File: src/rtl/pc_gen.sv
`default_nettype none
// ============================================================================
// Module   : pc_gen
// Purpose  : IF-stage fetch program-counter generator. Drives the instruction
//            ROM enable and fetch address, applies flush and branch redirects,
//            holds a branch that arrives during a stall until the stall lifts,
//            and pulses a flag when an accepted target is misaligned.
// Revision : 1.0 - initial release
// ============================================================================
module pc_gen #(
  parameter int                 ADDR_W       = 32,
  parameter logic [ADDR_W-1:0]  RESET_VECTOR = '0,
  parameter int                 INSN_BYTES   = 4
) (
  input  logic              clk,
  input  logic              rst,
  input  logic              stall_pc,
  input  logic              flush_i,
  input  logic [ADDR_W-1:0] flush_pc,
  input  logic              branch_i,
  input  logic [ADDR_W-1:0] branch_pc,
  output logic              rom_en,
  output logic [ADDR_W-1:0] pc,
  output logic              redirect_pending,
  output logic              misalign_o
);

  // Sub-instruction offset bits; all-zero when INSN_BYTES is 1, which makes
  // the misalignment flag a constant 0 and the alignment a no-op.
  localparam logic [ADDR_W-1:0] LOW_MASK = ADDR_W'(INSN_BYTES - 1);
  localparam logic [ADDR_W-1:0] STEP     = ADDR_W'(INSN_BYTES);

  localparam logic [0:0] S_IDLE = 1'b0;
  localparam logic [0:0] S_RUN  = 1'b1;

  logic [0:0]        state_q, state_d;
  logic              run;

  logic              rom_en_q, rom_en_d;
  logic [ADDR_W-1:0] pc_q, pc_d;
  logic              pend_q, pend_d;
  logic [ADDR_W-1:0] tgt_q, tgt_d;
  logic              mis_q, mis_d;

  logic [ADDR_W-1:0] flush_al;
  logic [ADDR_W-1:0] branch_al;
  logic              flush_mis;
  logic              branch_mis;

  // State register: IDLE out of reset, RUN from the first released edge on.
  always_ff @(posedge clk) begin
    if (rst) state_q <= S_IDLE;
    else     state_q <= state_d;
  end

  // Next state: IDLE always leaves on the first non-reset edge; RUN is sticky.
  always_comb begin
    state_d = state_q;
    if (state_q == S_IDLE) state_d = S_RUN;
  end

  // State decode: redirects and sequential advance only act while running.
  always_comb begin
    run = (state_q == S_RUN);
  end

  // Target alignment and misalignment detection for both redirect sources.
  always_comb begin
    flush_al   = flush_pc & ~LOW_MASK;
    branch_al  = branch_pc & ~LOW_MASK;
    flush_mis  = |(flush_pc & LOW_MASK);
    branch_mis = |(branch_pc & LOW_MASK);
  end

  // Next PC / pending-redirect selection in fixed priority order.
  always_comb begin
    rom_en_d = 1'b1;          // enabled from the IDLE->RUN edge until reset
    pc_d     = pc_q;
    pend_d   = pend_q;
    tgt_d    = tgt_q;
    mis_d    = 1'b0;
    if (run) begin
      if (flush_i) begin
        // Flush wins over everything, including stall and a same-cycle branch.
        pc_d   = flush_al;
        pend_d = 1'b0;
        mis_d  = flush_mis;
      end else if (branch_i && !stall_pc) begin
        pc_d   = branch_al;
        pend_d = 1'b0;
        mis_d  = branch_mis;
      end else if (branch_i) begin
        // Stalled: park the branch; a newer one replaces an older one.
        tgt_d  = branch_al;
        pend_d = 1'b1;
        mis_d  = branch_mis;
      end else if (pend_q && !stall_pc) begin
        pc_d   = tgt_q;
        pend_d = 1'b0;
      end else if (!stall_pc) begin
        pc_d   = pc_q + STEP;   // wraps silently at the top of the space
      end
    end
  end

  // Datapath registers; every output comes straight from a flop.
  always_ff @(posedge clk) begin
    if (rst) begin
      rom_en_q <= 1'b0;
      pc_q     <= RESET_VECTOR;
      pend_q   <= 1'b0;
      tgt_q    <= '0;
      mis_q    <= 1'b0;
    end else begin
      rom_en_q <= rom_en_d;
      pc_q     <= pc_d;
      pend_q   <= pend_d;
      tgt_q    <= tgt_d;
      mis_q    <= mis_d;
    end
  end

  assign rom_en           = rom_en_q;
  assign pc               = pc_q;
  assign redirect_pending = pend_q;
  assign misalign_o       = mis_q;

endmodule
`default_nettype wire

File: config.mk
export PLATFORM = ihp-sg13g2
export DESIGN_NAME = pc_gen
export DESIGN_NICKNAME = d
export VERILOG_FILES = /design/src/rtl/pc_gen.sv
export SDC_FILE = /design/constraint.sdc
export NUM_CORES = 1
export LEC_CHECK = 0
export BUFFER_PORTS_ARGS = -buffer_cell sg13g2_buf_4
export CORE_MARGIN = 30
export CORE_UTILIZATION = 51
export DETAILED_ROUTE_END_ITERATION = 6
export PLACE_DENSITY = 0.78
export SLEW_MARGIN = 20
export SYNTH_ARGS = -nofsm -noshare
export SYNTH_HDL_FRONTEND = slang
export SYNTH_SLANG_ARGS = --single-unit
File: constraint.sdc
create_clock -name clk -period 1.3 [get_ports clk]
set_input_delay 0.065 -clock clk [delete_from_list [all_inputs] [get_ports clk]]
set_output_delay 0.065 -clock clk [all_outputs]
set_load 0.005 [all_outputs]
# [Yosys cells after proc, flatten, opt, wreduce, memory -nomap -nowiden]
# Cells that the tools add are included.
[word_totals] register_bits=65 wordCells=34 input_bits=69
[classes] n_bitwise=3 n_reduce_logical=10 mux=13 add_sub_neg=1 eq_ne=2
[ops] op="2-to-1 mux 32 bit" count=5
[ops] op="adder 32 x 3 -> 32 bit, second input constant" count=1
[ops] op="2-to-1 mux 1 bit" count=8
[ops] op="OR reduction 2 bit" count=3
[ops] op="inequality test 4 x 1 -> 1 bit, second input constant" count=1
[ops] op="AND reduction 4 bit" count=1
[ops] op="nonzero test 4 bit" count=1
[ops] op="inequality test 3 x 2 -> 1 bit, second input constant" count=1
[ops] op="NOT 1 bit" count=3
[ops] op="AND reduction 3 bit" count=1
[ops] op="logical AND 1 bit" count=2
[ops] op="AND reduction 2 bit" count=1
[ops] op="zero test 1 bit" count=1

# [Logic depth before layout (Yosys ltp)]
# Gate-level depths: netlist of the first run.
[logic_depth] depth_word=6 ltp_mapped=9 depth_no_buf=5

# [Worst setup path after synthesis of the first run]
# Ideal clock, no wire load.
[synth_timing] path_type="register -> register" start="reg pc_q[3] (netlist: pc[3])" end="reg pc_q[26] (netlist: pc[26])" arrival_time_ns=1.139 path_buffers=3 stages_incl_launch_ff=9 setup_ns=0.138 path_slack_ns=0.023 path_cell_list="dfrbpq_1 buf_8 nand4_1 buf_4 nor4_2 buf_8 a21o_2 nand4_1 a221oi_1"
[synth_via] elab_chain_cells=6
[synth_rtl] element="start, declared" line="40" text="logic [ADDR_W-1:0] pc_q, pc_d;"
[synth_rtl] element="start signal, assigned" line="116" text="pc_q <= pc_d;"
[synth_rtl] element="adder 32 x 3 -> 32 bit" line="101" text="pc_d = pc_q + STEP;"
[synth_rtl] element="2-to-1 mux 32 bit" line="100" text="end else if (!stall_pc) begin"
[synth_rtl] element="2-to-1 mux 32 bit" line="97" text="end else if (pend_q && !stall_pc) begin"
[synth_rtl] element="2-to-1 mux 32 bit" line="92" text="end else if (branch_i) begin"
[synth_rtl] element="2-to-1 mux 32 bit" line="88" text="end else if (branch_i && !stall_pc) begin"
[synth_rtl] element="2-to-1 mux 32 bit" line="83" text="if (flush_i) begin"
# Every way passes these cells. The select of a mux whose other input is x is not followed.
# A chain may end at the register's enable or synchronous reset.

# [Worst setup path after layout of the first run]
[layout_timing] start="reg pc_q[2] (netlist: pc[2])" end="reg pc_q[16] (netlist: pc[16])"
# Same word-level chain as after synthesis.

==> flow_metrics.py, run 1 <==
metrics = {
    "worst_setup_path": {
        "ff2ff_path_depth": 7,
        "slowest_delay_ns": 0.19,
        "path_cells": "nand4_1 -> buf_4 -> buf_1 -> nor4_1 -> buf_2 -> mux2_1 -> a221oi_1",
        "rr_startpoint": "pc[2]",
        "start_kind": "register",
        "path_class": "reg2reg",
        "r2r_setup_slack_ns": 0.004,
        "cpMaxStageDelayCell": "dfrbpq_2",
        "crit_family": "buffers and inverters",
        "critPathMaxFanout": 5,
        "r2r-end": "pc[16]",
        "crit_path_end_kind": "register",
        "cp.arrival_ns": 1.49,
        "cp.depth": 7,
        "crit_required_ns": 1.49,
        "cp_num_buf_inv": 3,
    },
    "hold_path": {
        "whs_endpoint": "pc[3]",
        "worstHoldPathType": "in2reg",
        "hp-start": "flush_pc[3]",
        "holdPathStages": 5,
    },
    "sta": {
        "tns_ns": 0,
        "tightest_slew_ns": 0.373,
        "fanout_violations": 1,
        "fin_crit_sh_pct": 99.7,
        "max_slew_margin_pct": 85.1,
        "period_needed_ns": 1.30,
        "clock_skew_ns": 0.00645,
        "rsz0062_at_grt": "true",
        "fmax_mhz": 772,
        "setup_violations": 0,
        "hold_viol_final": 0,
        "slew_viol_final": 0,
    },
    "synthesis": {
        "ys.flop_type": "dfrbpq_1",
        "synth_cell_types": 35,
        "ys_seq_area_share_pct": 37.3,
        "synthCells": 589,
        "yosysWarnings": 1,
        "synth_seq_cells": 63,
        "netlist_area_sq_um": 8270,
        "synth_area_per_cell_sq_um": 14.0,
    },
    "final_layout": {
        "multi_input_area_sq_um": 4360,
        "num_antenna_cells": 0,
        "nFillCells": 716,
        "seq_area_sq_um": 3090,
        "post_route_cells_drive_above_1_share_pct": 18.3,
        "nNetsFinal": 932,
        "area_delta_synth_final_pct": 39.6,
        "final_util_pct": 73.0,
    },
    "placement": {
        "place_congestion": 0.530,
        "portBuffers": 101,
        "place_hpwl_um": 19200,
    },
    "route": {
        "wl_metal2_um": 11900,
        "drt_iter0_drc": 304,
        "top_layer": "Metal5",
        "firstDrtPassIters": 5,
        "finalWirelength_um": 24300,
        "drc": 0,
        "metal4_length_um": 1680,
        "viasPerCell": 6.25,
        "dr_total_vias": 5391,
        "routedWlPerCell_um": 28.2,
        "ant_nets": 0,
        "routed-wl-metal3_um": 10800,
    },
    "clocking": {
        "clock_latency_ns": 0.34,
        "cts-buffers-inserted": 17,
        "cts_buffer_depth": 2,
        "cts_tree": "built",
        "cts_max_level": 4,
        "root_buffer": "buf_4",
        "clkSinkCount": 63,
        "path_clk_slew_ns": 0.03,
    },
    "global_route": {
        "antenna_found_initial": 0,
        "grt_usage_pct": 9.03,
        "first_global_vias": 5280,
        "grt_pass1_wl_um": 36600,
        "grt_max_degree": 17,
        "overflow": 0,
    },
    "floorplan": {
        "die_y_um": 187,
        "taps": 0,
        "io_pins": 104,
        "dieWidth_um": 187,
        "die_area_sq_um": 35100,
        "initial_core_util_pct": 52.3,
        "num_rows": 33,
        "core_area_sq_um": 15800,
    },
    "power": {
        "peakVddDrop_mv": 7.84,
        "power_leakage_nw": 356,
        "p_per_area_nw_per_um2": 443,
    },
    "status": {
        "violations": "max-fanout violations",
        "status": "complete, but fails checks",
    },
    "job": {
        "maxCapViolations": 0,
    },
}
==> how the worst max path moves through the flow <==
stage | startpoint | end | slack [ns]
2_1_floorplan | pc[3] | pc[26] | 0.02
3_3_place_gp | pc[5] | pc[16] | 0.005
3_5_place_dp | pc[13] | pc[30] | -0.04
4_1_cts | pc[10] | pc[30] | 0.007
5_1_grt | pc[2] | pc[16] | -0.1
6_report | pc[2] | pc[16] | 0.004
==> stage by stage <==
stage | std cells | instance area (sq um) | hold WS (ns) | total power [mW] | setup WS (ns)
after floorplan | 652 | 8730 | 0.164 | 3.19 | 0.0227
after global placement | 796 | 10300 | 0.220 | 3.53 | 0.00460
after detailed placement | 796 | 10300 | 0.222 | 3.54 | -0.0351
after CTS | 857 | 11400 | 0.00256 | 5.10 | 0.00745
after global routing | 862 | 11500 | 0.00619 | 5.27 | -0.0983
final | 862 | 11500 | 0.0143 | 5.11 | 0.00447
==> Yosys cell counts, types with 12 or more instances <==
cell      count  area [sq um]
a21o_1       13           165
a21oi_1      62           562
a221oi_1     15           218
buf_1        30           218
buf_8        17           401
dfrbpq_1     63          3090
inv_1        19           103
nand2_1      92           668
nand2b_1     16           145
nand3_1      21           191
nand4_1      25           272
nor2_1       35           254
nor2b_1      12           109
nor3_1       27           245
nor4_1       15           163
o21ai_1      47           426
==> timing repair <==
action,4_1_cts,5_1_grt
hold buffers,42,1
setup buffers,1,4
setup endpoints to repair,6,47
endpoints found under the hold margin,42,1
resized for setup,0,15
pin swaps,2,12
==> per-layer routing <==
metal | track usage, % | vias to the layer above
Metal5 | 0 | -
Metal4 | 0.234 | 2
Metal3 | 14.5 | 315
Metal2 | 22.2 | 2475
Metal1 | - | 2599
==> cell families (layout without fill, tap and decap cells) <==
group / count (synthesis) / count (layout) / synth area share [%]
muxes: 9 / 9 / 1.97
other: 2 / 65 / 0.176
and+or+nand+nor: 282 / 282 / 30.7
xor gates and xnor gates: 12 / 12 / 2.11
buffers and inverters: 79 / 289 / 10.4
AOI/OAI and AO/OA: 142 / 142 / 17.3
DFF: 63 / 63 / 37.3
==> state kept, by name, indices dropped and copies added, names as in the netlist <==
| register | cells |
|---|---|
| redirect_pending | 1 |
| pc | 30 |
| misalign_o | 1 |
| rom_en | 1 |
| tgt_q | 30 |
==> report_power, final <==
group	switching (mW)	internal, mW
registers	0.0451	2.74
clock network	0.560	0.928
logic	0.412	0.426
==> worst reg2reg max path, stage delays in order (launching register included) <==
cell	delay, ns
dfrbpq_2	0.19
nand4_1	0.11
buf_4	0.12
buf_1	0.11
nor4_1	0.18
buf_2	0.15
mux2_1	0.17
a221oi_1	0.13
==> cell type report <==
cell class / instances / share of cell area (%)
multi-input cells: 445 / 37.8
repair buffers: 252 / 27.1
flip-flops and latches: 63 / 26.8
tie cells: 65 / 4.09
clock buffers: 17 / 3.40
inverters: 19 / 0.896
clock inverters: 1 / 0.0472
==> layout by cell type (no fill, tap or decap), types with 2 or more instances in the layout <==
master         Yosys  final
inv_1             19     20
nand3b_1           7      7
nand2b_1          16     15
tielo              1      2
mux2_1             9      9
or3_1              6      6
nor3_1            27     26
buf_2              9     10
and2_1             9      9
xor2_1             8      8
a21o_1            13     13
nand3_1           21     21
nor2_1            35     35
nor4_2             3      6
buf_4              4    112
nand2_2            2      3
xnor2_1            4      4
dlygate4sd3_1      0     43
or2_1              2      2
or4_1              5      5
nand2_1           92     91
nand4_1           25     25
buf_8             17     21
a21oi_1           62     62
tiehi              1     63
nor2b_1           12     12
dfrbpq_1          63     62
and3_1             3      3
o21ai_1           47     47
a22oi_1            4      4
nor4_1            15     12
a221oi_1          15     15
buf_1             30     83
Power figures use the tool's default switching activity.
==> inputs of run 2 (changes only) <==
==> constraint.sdc (replaced) <==
create_clock -name clk -period 1.3 [get_ports clk]
set_input_delay 0.13 -clock clk [delete_from_list [all_inputs] [get_ports clk]]
set_output_delay 0.13 -clock clk [all_outputs]
set_load 0.005 [all_outputs]
==> run 2 against run 1 <==
The flow finishes with violations (max-fanout violations, negative setup slack). Clock-buffer cell count did not move. Sequential power barely moved. Critical path depth did not move. Die area did not move. Combinational power fell by 3.3%. First-iteration DRC count rose by 20%. Fmax fell by 3.3%. Largest cell class unchanged. Highest routed layer unchanged.
==> flow_metrics.py, run 2 (same netlist as run 1, synthesis figures left out) <==
metrics = {
    "sta": {
        "fmax_mhz": 746,
        "slew_viol_final": 0,
        "fin_crit_sh_pct": 103,
        "fanout_violations": 1,
        "rsz0062_at_grt": "true",
        "setup_violations": 10,
        "hold_viol_final": 0,
        "tightest_slew_ns": 0.304,
        "clock_skew_ns": 0.00575,
        "max_slew_margin_pct": 87.9,
        "layout_setup_ws_ns": -0.0399,
        "period_needed_ns": 1.34,
    },
    "power": {
        "p_int_mw": 4.07,
        "p_per_area_nw_per_um2": 448,
        "p_total_mw": 5.12,
        "power.share.switching_pct": 20.4,
        "comb_power_share_pct": 15.8,
        "seqPwrFrac_pct": 54.4,
        "switching_power_mw": 1.04,
        "peakVddDrop_mv": 7.72,
        "power_leakage_nw": 358,
        "pwr-share-clk_pct": 29.8,
    },
    "global_route": {
        "overflow": 0,
        "first_global_vias": 5354,
        "grt_pass1_wl_um": 37100,
        "grt_max_degree": 17,
        "grt_usage_pct": 9.19,
        "antenna_found_initial": 0,
    },
    "worst_setup_path": {
        "r2r-end": "pc[20]",
        "rr_startpoint": "pc[4]",
        "crit_required_ns": 1.51,
        "r2r_setup_slack_ns": -0.04,
        "start_kind": "register",
        "critPathMaxFanout": 5,
        "crit_path_end_kind": "register",
        "path_class": "reg2reg",
        "cp.arrival_ns": 1.55,
        "ff2ff_path_depth": 7,
    },
    "route": {
        "firstDrtPassIters": 5,
        "wl_metal2_um": 12000,
        "finalWirelength_um": 24400,
        "drt_iter0_drc": 365,
        "ant_nets": 0,
        "drc": 0,
        "viasPerCell": 6.23,
        "dr_total_vias": 5379,
        "metal4_length_um": 1530,
        "routed-wl-metal3_um": 10800,
        "routedWlPerCell_um": 28.2,
    },
    "final_layout": {
        "final_util_pct": 72.3,
        "area_delta_synth_final_pct": 38.2,
        "nNetsFinal": 934,
        "num_antenna_cells": 0,
        "final_common_cell": "buf_4",
        "stdcell_count": 864,
        "nFillCells": 727,
        "final_cell_mix": "buf_4, buf_1, nand2_1, dfrbpq_1, tiehi",
        "post_route_cells_drive_above_1_share_pct": 18.6,
    },
    "clocking": {
        "cts_max_level": 4,
        "cts_tree": "built",
        "cts_buffer_depth": 2,
        "clkSinkCount": 63,
        "cts-buffers-inserted": 17,
        "path_clk_slew_ns": 0.03,
        "clock_latency_ns": 0.33,
        "root_buffer": "buf_4",
    },
    "placement": {
        "place_congestion": 0.531,
        "place_hpwl_um": 19400,
        "dp_slack_ns": -0.111,
        "dp.cells": 805,
        "portBuffers": 101,
    },
    "floorplan": {
        "initial_core_util_pct": 52.3,
        "die_y_um": 187,
        "core_area_sq_um": 15800,
        "num_rows": 33,
        "taps": 0,
        "io_pins": 104,
        "die_area_sq_um": 35100,
        "dieWidth_um": 187,
    },
    "hold_path": {
        "worstHoldPathType": "in2reg",
        "hp-start": "flush_pc[1]",
        "whs_endpoint": "misalign_o",
        "holdPathStages": 3,
    },
    "status": {
        "status": "complete, but fails checks",
        "violations": "max-fanout violations, negative setup slack",
    },
    "job": {
        "maxCapViolations": 0,
    },
}
run 2: how the worst max path moves through the flow:
stage                     start  endpoint  slack [ns]
final                     pc[4]    pc[20]       -0.04
after floorplan           pc[3]    pc[26]        0.02
after detailed placement  pc[4]    pc[16]       -0.11
after global placement    pc[5]    pc[16]       -0.03
after global routing      pc[4]    pc[27]       -0.11
after CTS                 pc[5]    pc[24]       -0.03
run 2: stage by stage:
| step | hold slack, ns | TNS [ns] | area, sq um |
|---|---|---|---|
| floorplan | 0.229 | 0 | 8730 |
| global placement | 0.286 | -0.0703 | 10400 |
| detailed placement | 0.288 | -0.380 | 10400 |
| CTS | 0.00613 | -0.0848 | 11400 |
| global route | 0.00101 | -1.44 | 11400 |
| finish | 0.0212 | -0.238 | 11400 |
run 2: power by group through the flow:
stage / clock network [mW] / registers, mW / logic [mW]
2_1_floorplan: 0 / 2.81 / 0.382
3_3_place_gp: 0 / 2.80 / 0.720
3_5_place_dp: 0 / 2.81 / 0.731
4_1_cts: 1.54 / 2.78 / 0.798
5_1_grt: 1.62 / 2.79 / 0.880
6_report: 1.52 / 2.78 / 0.810
run 2: layer usage:
metal   vias up  part of all wire [%]  global-route usage (%)
Metal1     2609                     -                       -
Metal2     2475                    49                    22.9
Metal3      290                    44                    14.6
Metal4        5                   6.3                   0.135
Metal5        -                  0.17                       0
run 2: critical path, stage by stage (launching register included):
cell	delay [ns]
dfrbpq_1	0.18
nand4_1	0.18
buf_4	0.14
buf_8	0.08
or4_1	0.28
o21ai_1	0.12
nand3_1	0.10
a21o_1	0.13
run 2: layout make-up:
class	instances	area (sq um)	share of cell area, %
clock inverter	1	5.44	0.0476
timing repair buffer	254	3020	26.4
tie	65	472	4.13
sequential	63	3090	27.0
inverter	19	103	0.905
multi-input combinational	445	4350	38.1
clock buffer	17	392	3.43
run 2: repair_timing:
action                                  in CTS  in global routing
resized for setup                            5                  7
endpoints found under the setup margin      11                 27
hold buffers                                32                  0
setup buffers                                8                  5
endpoints found under the hold margin       31                  0
cloned                                       0                  0
pin swaps                                   14                 11
==> inputs of run 3 (changes only) <==
--- a/config.mk
+++ b/config.mk
@@ -7,9 +7,10 @@
 export LEC_CHECK = 0
 export BUFFER_PORTS_ARGS = -buffer_cell sg13g2_buf_4
 export CORE_MARGIN = 30
-export CORE_UTILIZATION = 51
+export CORE_UTILIZATION = 62
+export CTS_BUF_LIST = sg13g2_buf_8
 export DETAILED_ROUTE_END_ITERATION = 6
-export PLACE_DENSITY = 0.78
+export PLACE_DENSITY = 0.89
 export SLEW_MARGIN = 20
 export SYNTH_ARGS = -nofsm -noshare
 export SYNTH_HDL_FRONTEND = slang
==> constraint.sdc (replaced) <==
create_clock -name clk -period 1.7 [get_ports clk]
set_input_delay 0.17 -clock clk [delete_from_list [all_inputs] [get_ports clk]]
set_output_delay 0.17 -clock clk [all_outputs]
set_load 0.005 [all_outputs]
==> run 3 against run 2 <==
The flow finishes with violations (max-fanout violations). Cell count down 9.4%. Clock power down 22%. Setup slack better by 0.084 ns. Sequential share of layout area up 2.6 points. Final area down 8.7%. Combinational power down 36%. Flip-flop and latch count unchanged. Clock skew down 0.0021 ns. Wire length down 4.5%. First-iteration DRC count up 37%. Critical path depth down 2. Largest cell class unchanged. Highest routed layer unchanged.
==> flow_metrics.py, run 3 (same netlist as run 1, synthesis figures left out) <==
metrics = {
    "status": {
        "status": "complete, but fails checks",
        "violations": "max-fanout violations",
    },
    "clocking": {
        "root_buffer": "buf_8",
        "cts_resized": 0,
        "cts_hold_buf": 0,
        "cts_setup_buffers": 0,
        "cts-buffers-inserted": 17,
        "cts_buffer_depth": 2,
        "clock_latency_ns": 0.23,
        "cts_max_level": 4,
        "path_clk_slew_ns": 0.03,
        "clkSinkCount": 63,
        "cts_tree": "built",
    },
    "worst_setup_path": {
        "crit_path_end_kind": "register",
        "cpMaxStageDelayCell": "nor4_1",
        "critPathMaxFanout": 8,
        "start_kind": "register",
        "cp_num_buf_inv": 1,
        "slowest_delay_ns": 0.35,
        "cp.arrival_ns": 1.74,
        "crit_required_ns": 1.78,
        "path_class": "reg2reg",
        "crit_family": "simple AND/OR/NAND/NOR gates",
        "path_cells": "nand4_1 -> buf_1 -> nor4_1 -> mux2_1 -> a221oi_1",
    },
    "floorplan": {
        "io_pins": 104,
        "die_y_um": 175,
        "num_rows": 30,
        "initial_core_util_pct": 63.3,
        "taps": 0,
        "die_area_sq_um": 30800,
        "core_area_sq_um": 13100,
        "dieWidth_um": 175,
    },
    "route": {
        "ant_nets": 0,
        "routedWlPerCell_um": 29.7,
        "firstDrtPassIters": 5,
        "dr_total_vias": 5128,
        "drt_iter0_drc": 500,
        "drc": 0,
        "viasPerCell": 6.55,
        "finalWirelength_um": 23300,
    },
    "sta": {
        "tightest_slew_ns": 0.379,
        "slew_viol_final": 0,
        "fanout_violations": 1,
        "fmax_mhz": 604,
        "clock_skew_ns": 0.00365,
        "hold_viol_final": 0,
        "layout_setup_ws_ns": 0.0444,
        "rsz0062_at_grt": "false",
        "period_needed_ns": 1.66,
        "fin_crit_sh_pct": 97.4,
        "setup_violations": 0,
        "tns_ns": 0,
        "max_slew_margin_pct": 84.9,
        "whs_ns": 0.117,
    },
    "final_layout": {
        "final_cell_mix": "buf_4, nand2_1, dfrbpq_1, tiehi",
        "num_antenna_cells": 0,
        "post_route_cells_drive_above_1_share_pct": 17.2,
        "final_util_pct": 79.9,
        "area_delta_synth_final_pct": 26.2,
        "final_common_cell": "buf_4",
        "final_area_sq_um": 10400,
        "nNetsFinal": 853,
    },
    "placement": {
        "portBuffers": 101,
        "dp_slack_ns": 0.113,
        "place_congestion": 0.529,
        "place_area_sq_um": 10000,
        "place_hpwl_um": 18800,
    },
    "job": {
        "maxCapViolations": 0,
    },
    "global_route": {
        "antenna_found_initial": 0,
        "grt_usage_pct": 10.1,
        "overflow": 0,
        "first_global_vias": 4918,
        "grt_max_degree": 17,
        "grt_pass1_wl_um": 35200,
    },
    "hold_path": {
        "worstHoldPathType": "in2reg",
    },
    "power": {
        "p_per_area_nw_per_um2": 370,
        "power.share.switching_pct": 20.4,
        "peakVddDrop_mv": 4.92,
        "switching_power_uw": 787,
        "comb_power_share_pct": 13.4,
        "p_int_mw": 3.08,
        "pwr-share-clk_pct": 30.6,
        "seqPwrFrac_pct": 56.0,
        "power_leakage_nw": 238,
    },
}
[run 3: cell count changes in the layout (fill, tap and decap cells not counted), sizes merged]
cell / change
dlygate4sd3: -32
buf: -49
[run 3: per-layer routing]
layer / vias up / track usage, % / wire [um]
Metal4: 18 / 0.476 / 1840
Metal1: 2438 / - / -
Metal3: 356 / 15.8 / 10200
Metal2: 2316 / 25.4 / 11200
Metal5: - / 0 / 101
[run 3: worst paths after layout]
path,startpoint,to,slack [ns],cells after the start
max,pc[2],pc[16],0.04,5
min,rst,tgt_q[18],0.12,2
max reg2reg,pc[2],pc[16],0.04,5
min reg2reg,tgt_q[31],tgt_q[31],0.30,2
[run 3: layout make-up]
cell class,instances,area [sq um]
inverter,19,103
clock buffer,17,401
multi-input combinational,445,4310
sequential,63,3090
fill,556,2630
timing repair buffer,173,2060
clock inverter,1,5.44
tie,65,472
[run 3: power by group through the flow]
stage	clock [mW]	combinational, mW	sequential [mW]
global placement	0	0.491	2.17
floorplan	0	0.292	2.15
detailed placement	0	0.505	2.18
global route	1.25	0.562	2.17
finish	1.18	0.519	2.16
CTS	1.19	0.510	2.16
[run 3: stage by stage]
step	cells	total power [mW]
after floorplan	652	2.44
after global placement	765	2.66
after detailed placement	765	2.68
after CTS	783	3.86
after global routing	783	3.98
final	783	3.86
[run 3: worst register-to-register path, delay by kind of cell (launching register included)]
family,cells,stage delay (ns)
AO/OA/AOI/OAI,1,0.15
multiplexers,1,0.25
AND/OR/NAND/NOR,2,0.65
buffers and inverters,1,0.20
flip-flops,1,0.27
